$ cat src/rtl/regfile_mp.sv
// Multi-port register file with a per-register busy scoreboard and write-collision flag; reg 0 reads as zero.
// Optional write-to-read forwarding is enabled by defining REGFILE_MP_BYPASS_EN.
module regfile_mp #(
    parameter int N_BITS = 32,
    parameter int N_REGS = 32,
    parameter int N_RD   = 2,
    parameter int N_WR   = 1,
    localparam int N_IDX = $clog2(N_REGS)
) (
    input  logic                     clk,
    input  logic                     rst,
    input  logic [N_RD*N_IDX-1:0]    rd_idx,
    output logic [N_RD*N_BITS-1:0]   rd_data,
    output logic [N_RD-1:0]          rd_busy,
    input  logic [N_WR-1:0]          wr_en,
    input  logic [N_WR*N_IDX-1:0]    wr_idx,
    input  logic [N_WR*N_BITS-1:0]   wr_data,
    input  logic                     claim_en,
    input  logic [N_IDX-1:0]         claim_idx,
    output logic [N_REGS-1:0]        busy_vec,
    output logic                     wr_conflict
);

    logic [N_BITS-1:0] regs_q [N_REGS];
    logic [N_BITS-1:0] regs_d [N_REGS];
    logic [N_REGS-1:0] busy_q;
    logic [N_REGS-1:0] busy_d;
    logic              conflict_q;
    logic              conflict_d;

    // Next-state: writes (highest port wins), scoreboard clear-then-set, collision detect
    always_comb begin
        regs_d     = regs_q;
        busy_d     = busy_q;
        conflict_d = 1'b0;
        // Index 0 is skipped so it stays zero and never turns busy
        for (int i = 1; i < N_REGS; i++) begin
            for (int w = 0; w < N_WR; w++) begin
                regs_d[i] = (wr_en[w] && (wr_idx[w*N_IDX +: N_IDX] == N_IDX'(i)))
                            ? wr_data[w*N_BITS +: N_BITS] : regs_d[i];
                busy_d[i] = busy_d[i] &
                            ~(wr_en[w] && (wr_idx[w*N_IDX +: N_IDX] == N_IDX'(i)));
            end
            busy_d[i] = busy_d[i] | (claim_en && (claim_idx == N_IDX'(i)));
        end
        for (int a = 0; a < N_WR; a++) begin
            for (int b = a + 1; b < N_WR; b++) begin
                conflict_d = conflict_d |
                    (wr_en[a] && wr_en[b] &&
                     (wr_idx[a*N_IDX +: N_IDX] == wr_idx[b*N_IDX +: N_IDX]) &&
                     (wr_idx[a*N_IDX +: N_IDX] != {N_IDX{1'b0}}));
            end
        end
    end

    // State registers with synchronous reset
    always_ff @(posedge clk) begin
        if (rst) begin
            regs_q     <= '{default: '0};
            busy_q     <= {N_REGS{1'b0}};
            conflict_q <= 1'b0;
        end else begin
            regs_q     <= regs_d;
            busy_q     <= busy_d;
            conflict_q <= conflict_d;
        end
    end

    // Combinational read ports, optionally forwarding same-cycle write data
    always_comb begin
        rd_data = {(N_RD*N_BITS){1'b0}};
        rd_busy = {N_RD{1'b0}};
        for (int p = 0; p < N_RD; p++) begin
            rd_data[p*N_BITS +: N_BITS] = regs_q[rd_idx[p*N_IDX +: N_IDX]];
            rd_busy[p]                  = busy_q[rd_idx[p*N_IDX +: N_IDX]];
`ifdef REGFILE_MP_BYPASS_EN
            for (int w = 0; w < N_WR; w++) begin
                rd_data[p*N_BITS +: N_BITS] =
                    (wr_en[w] && (wr_idx[w*N_IDX +: N_IDX] == rd_idx[p*N_IDX +: N_IDX]) &&
                     (rd_idx[p*N_IDX +: N_IDX] != {N_IDX{1'b0}}))
                    ? wr_data[w*N_BITS +: N_BITS] : rd_data[p*N_BITS +: N_BITS];
                rd_busy[p] = rd_busy[p] &
                    ~(wr_en[w] && (wr_idx[w*N_IDX +: N_IDX] == rd_idx[p*N_IDX +: N_IDX]) &&
                      (rd_idx[p*N_IDX +: N_IDX] != {N_IDX{1'b0}}));
            end
`endif
        end
    end

    assign busy_vec    = busy_q;
    assign wr_conflict = conflict_q;

endmodule
$ cat config.mk
export PLATFORM = ihp-sg13g2
export DESIGN_NAME = regfile_mp
export DESIGN_NICKNAME = d
export VERILOG_FILES = /design/src/rtl/regfile_mp.sv
export SDC_FILE = /design/constraint.sdc
export NUM_CORES = 2
export LEC_CHECK = 0
export ABC_AREA = 1
export BUFFER_PORTS_ARGS = -buffer_cell sg13g2_buf_4
export CORE_MARGIN = 20
export CORE_UTILIZATION = 54
export CTS_CLUSTER_SIZE = 6
export DETAILED_ROUTE_END_ITERATION = 10
export HOLD_SLACK_MARGIN = 0.12
export PLACE_DENSITY_LB_ADDON = 0.2
export SETUP_SLACK_MARGIN = 0.02
export SYNTH_ARGS = -nofsm -noshare
export SYNTH_HDL_FRONTEND = slang
export SYNTH_SLANG_ARGS = --single-unit
$ cat constraint.sdc
create_clock -name clk -period 3.4 [get_ports clk]
set_input_delay 0.68 -clock clk [delete_from_list [all_inputs] [get_ports clk]]
set_output_delay 0.68 -clock clk [all_outputs]
set_load 0.03 [all_outputs]
# Word level (Yosys, flattened, before mapping)
# Cells that the tools add are included.
# totals
regBits,1023
in_bits,56
out_inout_bits,99
word_cells,265
# classes
n_lt_le_gt_ge,4
eq_ne,62
muxes,10
n_bitwise,95
n_reduce_logical,62
# ops
operator,n
binary-select mux 32 bit (select 5 bit),2
== test 5 bit (second input constant),32
2-to-1 mux 32 bit,4
== test 5 x 4 -> 1 bit (second input constant),16
logical AND 1 bit,62
== test 5 x 3 -> 1 bit (second input constant),8
AND 1 bit,31
inverter 1 bit,31
bitwise OR 1 bit,31
== test 5 x 2 -> 1 bit (second input constant),4
greater-or-equal comparator 6 bit (second input constant),2
< comparator 5 x 6 -> 1 bit (second input constant),2
inverter 5 -> 6 bit,2
binary-select mux 1 bit (select 5 bit),2
== test 5 x 1 -> 1 bit (second input constant),2
2-to-1 mux 1 bit,2

# Longest topological paths before layout
# logic_depth
depth_word,5
ltp_mapped,13
depth_no_buf,10

# Worst setup path after synthesis
# Ideal clock, no wire load.
# synth_path
path_kind,input port to output port
start,in rd_idx[7]
end,out rd_data[47]
arrival_ns,1.573
t_required_ns,2.720
slack_ns,1.147
path_stages,11
path_buffers,5
cell_sequence,buf_8 > inv_4 > buf_16 > buf_16 > buf_16 > buf_8 > a21oi_1 > a21oi_1 > a21oi_1 > nor2_2 > nor2_1
# synth_between
elab_chain_cells,4
# synth_lines
element,line_no,source
"start, declared",12,"input logic [N_RD*N_IDX-1:0] rd_idx,"
inverter 5 -> 6 bit (implied by the code),74,rd_data[p*N_BITS +: N_BITS] = regs_q[rd_idx[p*N_IDX +: N_IDX]];
binary-select mux 32 bit (select 5 bit),74,
2-to-1 mux 32 bit (implied by the code) (2 in a row),74,
"end, declared",13,"output logic [N_RD*N_BITS-1:0] rd_data,"
# No other way between the ends. The select of a mux whose other input is x is not followed.

# Final worst setup path
# layout_path
start,in rd_idx[5]
end,out rd_data[48]
# The elaborated chain is that of the path after synthesis.

==> results.cfg <==
[pwr]
ir_drop_mv = 10.8
switching_share_pct = 19.4
cellLeakagePower_uw = 6.00
power_frac_seq_pct = 49.2
p_switching_uw = 6530
combinationalPowerShare_pct = 8.2
clockPowerShare_pct = 42.6
cell_internal_pwr_uw = 27200
power.density_nw_per_um2 = 245

[die]
dieHeight_um = 514
ios = 155
die_area_um2 = 264000
initial_core_util_pct = 54.7
core_um2 = 222000
taps = 0
die_w_um = 514
std_cell_rows = 124

[synth]
yosysMostFrequentCell = a21oi_1
synth-seq-area-share_pct = 41.3
yosys.area.top_type = dfrbpq_1
synthCells = 8937
yosys-top-cells-count = a21oi_1 (1,636), nand2_1 (1,591), o21ai_1 (1,553)
synth_top_area_share_pct = 41.3
yosysWarnings = 1
synth_area_leaders = dfrbpq_1 (41%), a21oi_1 (12%), o21ai_1 (12%), nand2_1 (9.5%), buf_8 (5.0%)
ys_ff_latch = 1023
mappedNetlistArea_um2 = 121000
avgSynthCellArea_um2 = 13.6
synthFlopType = dfrbpq_1
synthDistinctLibCells = 26

[cells_and_area]
nNetsFinal = 10800
final_layout_size_suffix_gt1_share_pct = 6.27
fin_util_pct = 61.9
n_fill_cell = 12000
area_growth_pct = 13.2

[sta]
rsz0062_at_grt = no
final_hold_viol_count = 0
max_slew.worst_pin.slew_ps = 642
setup_ws_ps = 166
max_freq_mhz = 309
timing.hold.ws_ps = 297
drv_fanout = 1
setup-violations-final = 0
skew_ps = 0
slew_headroom_pct = 74.4
drv_slew = 0
final.setup.tns_ps = 0
finalCritPeriodShare_pct = 95.1
finalCriticalPeriod_ps = 3230

[worst_setup_path]
cp_data_required_time_ps = 2720
crit_buf_inv = 6
critPathSlowestCell = buf_1
cp_common_cell = nor2_1
cp.arrival_ps = 2550
start_kind = input port
crit_path_end_kind = output pin
critPathKind = in2out
cp_cell_sequence = buf_4, buf_1, buf_1, buf_1, buf_1, nor2_1, nor3_1, nor2_1, nor2_1, nand2_1, nand2_1, nor2_1, nor2_1, buf_4
critPathTopFamily = buffers and inverters
cp_max_fo = 8
critPathMaxStageDelay_ps = 230

[routing]
drcViolationCount = 0
wl_um = 362000
drtIter0Drc = 6472
wl_per_cell_um = 33.6
vias = 69400
postRouteAntennaNets = 0
first_pass_iters = 7
vias_per_cell = 6.44

[clock_network]
hold_buffers = 0
cts_max_level = 5
numCtsBuffers = 220
clockBufferDepth = 4
clock-sinks = 1023
clk_latency_ps = 420
clkTransAtPathRegs_ps = 20
cts_tree = built
postCtsSetupRepairBufs = 0
cts_root_buf = buf_16
cts_resized = 0

[grt]
grt_pass1_vias = 64000
grt_max_degree = 17
grt_pass1_wl_um = 516000
antenna_found_initial = 4
grt_usage_pct = 17.1
overflow = 0

[outcome]
violations = max-fanout violations
outcome = finished with violations

[placed_design]
dp_worst_setup_slack_ps = 210
dp_hpwl_um = 283000
portBuffers = 152
gp_congestion = 0.543

[min_path]
min_path_type = reg2reg

[job]
max_cap_viol_count = 0
==> final timing paths <==
check,from,to,slack [ps],cells past startpoint
worst max-delay path,rd_idx[5],rd_data[48],170,14
worst min-delay path,regs_q[851]$_SDFFE_PP0P_,regs_q[851]$_SDFFE_PP0P_,300,2
worst max register to register,busy_vec[4]$_SDFF_PP0_,busy_vec[4]$_SDFF_PP0_,2690,2
worst min register to register,regs_q[851]$_SDFFE_PP0P_,regs_q[851]$_SDFFE_PP0P_,300,2
==> area by class of cell <==
type,instances,area (um2),area share (%)
Antenna cell,1,5.44,0.00396
Clock buffer,232,10500,7.64
Inverter,1039,5740,4.18
Multi-Input combinational cell,5970,50900,37.0
Sequential cell,1023,50100,36.5
Tie cell,1025,7440,5.41
Timing Repair Buffer,1488,12700,9.25
==> per-layer routing <==
metal	global-route usage, %	up-vias	part of all wire (%)	routed length [um]
Metal1	-	32700	-	-
Metal2	38.4	32200	43	155000
Metal3	28.8	4271	46	168000
Metal4	2.06	162	10	37000
Metal5	0.216	-	0.69	2480
==> cell usage in the layout (no fill, tap or decap) <==
| cell | instances |
|---|---|
| o21ai_1 | 1553 |
| antennanp | 1 |
| buf_1 | 1150 |
| a21oi_1 | 1636 |
| nor2b_2 | 2 |
| inv_2 | 9 |
| nor2_2 | 23 |
| a22oi_1 | 14 |
| nand2_1 | 1591 |
| inv_4 | 6 |
| nand3_1 | 563 |
| tiehi | 1023 |
| nor3_2 | 3 |
| inv_8 | 3 |
| a21oi_2 | 21 |
| nor2_1 | 354 |
| buf_8 | 23 |
| nand2_2 | 39 |
| nor2b_1 | 21 |
| inv_1 | 1021 |
| nor3_1 | 112 |
| buf_16 | 231 |
| tielo | 2 |
| dfrbpq_1 | 1023 |
| buf_4 | 180 |
| nand2b_1 | 38 |
| buf_2 | 136 |
==> registers in the layout (all words and copies together), names as in the netlist <==
| name | count |
|---|---|
| busy_vec | 31 |
| regs_q | 992 |
==> kinds of logic after synthesis <==
kind of cell           Yosys count  synth area share (%)
other                            2                0.0120
flip-flops                    1023                  41.3
buffers and inverters         1942                  16.8
AO/OA/AOI/OAI                 3224                  24.2
AND/OR/NAND/NOR               2746                  17.7
==> power groups by stage <==
stage	clock network (uW)	logic (uW)	registers, uW
final	14400	2770	16600
after global routing	14800	3000	16600
after CTS	14300	2680	16600
after detailed placement	0	2660	16700
after global placement	0	2630	16700
after floorplan	0	1950	16700
==> per-stage QoR <==
stage               std cells  total power, uW  instance area [um2]
finish                  10800            33700               137000
global route            10800            34300               137000
CTS                     10800            33500               137000
detailed placement      10500            19400               127000
global placement        10500            19300               127000
floorplan                9960            18600               129000
==> worst min-delay path, cell delays in order, from the launching register on <==
cell      delay [ps]
dfrbpq_1         180
inv_1             40
a21oi_1           50
(Power assumes the default switching activity.)
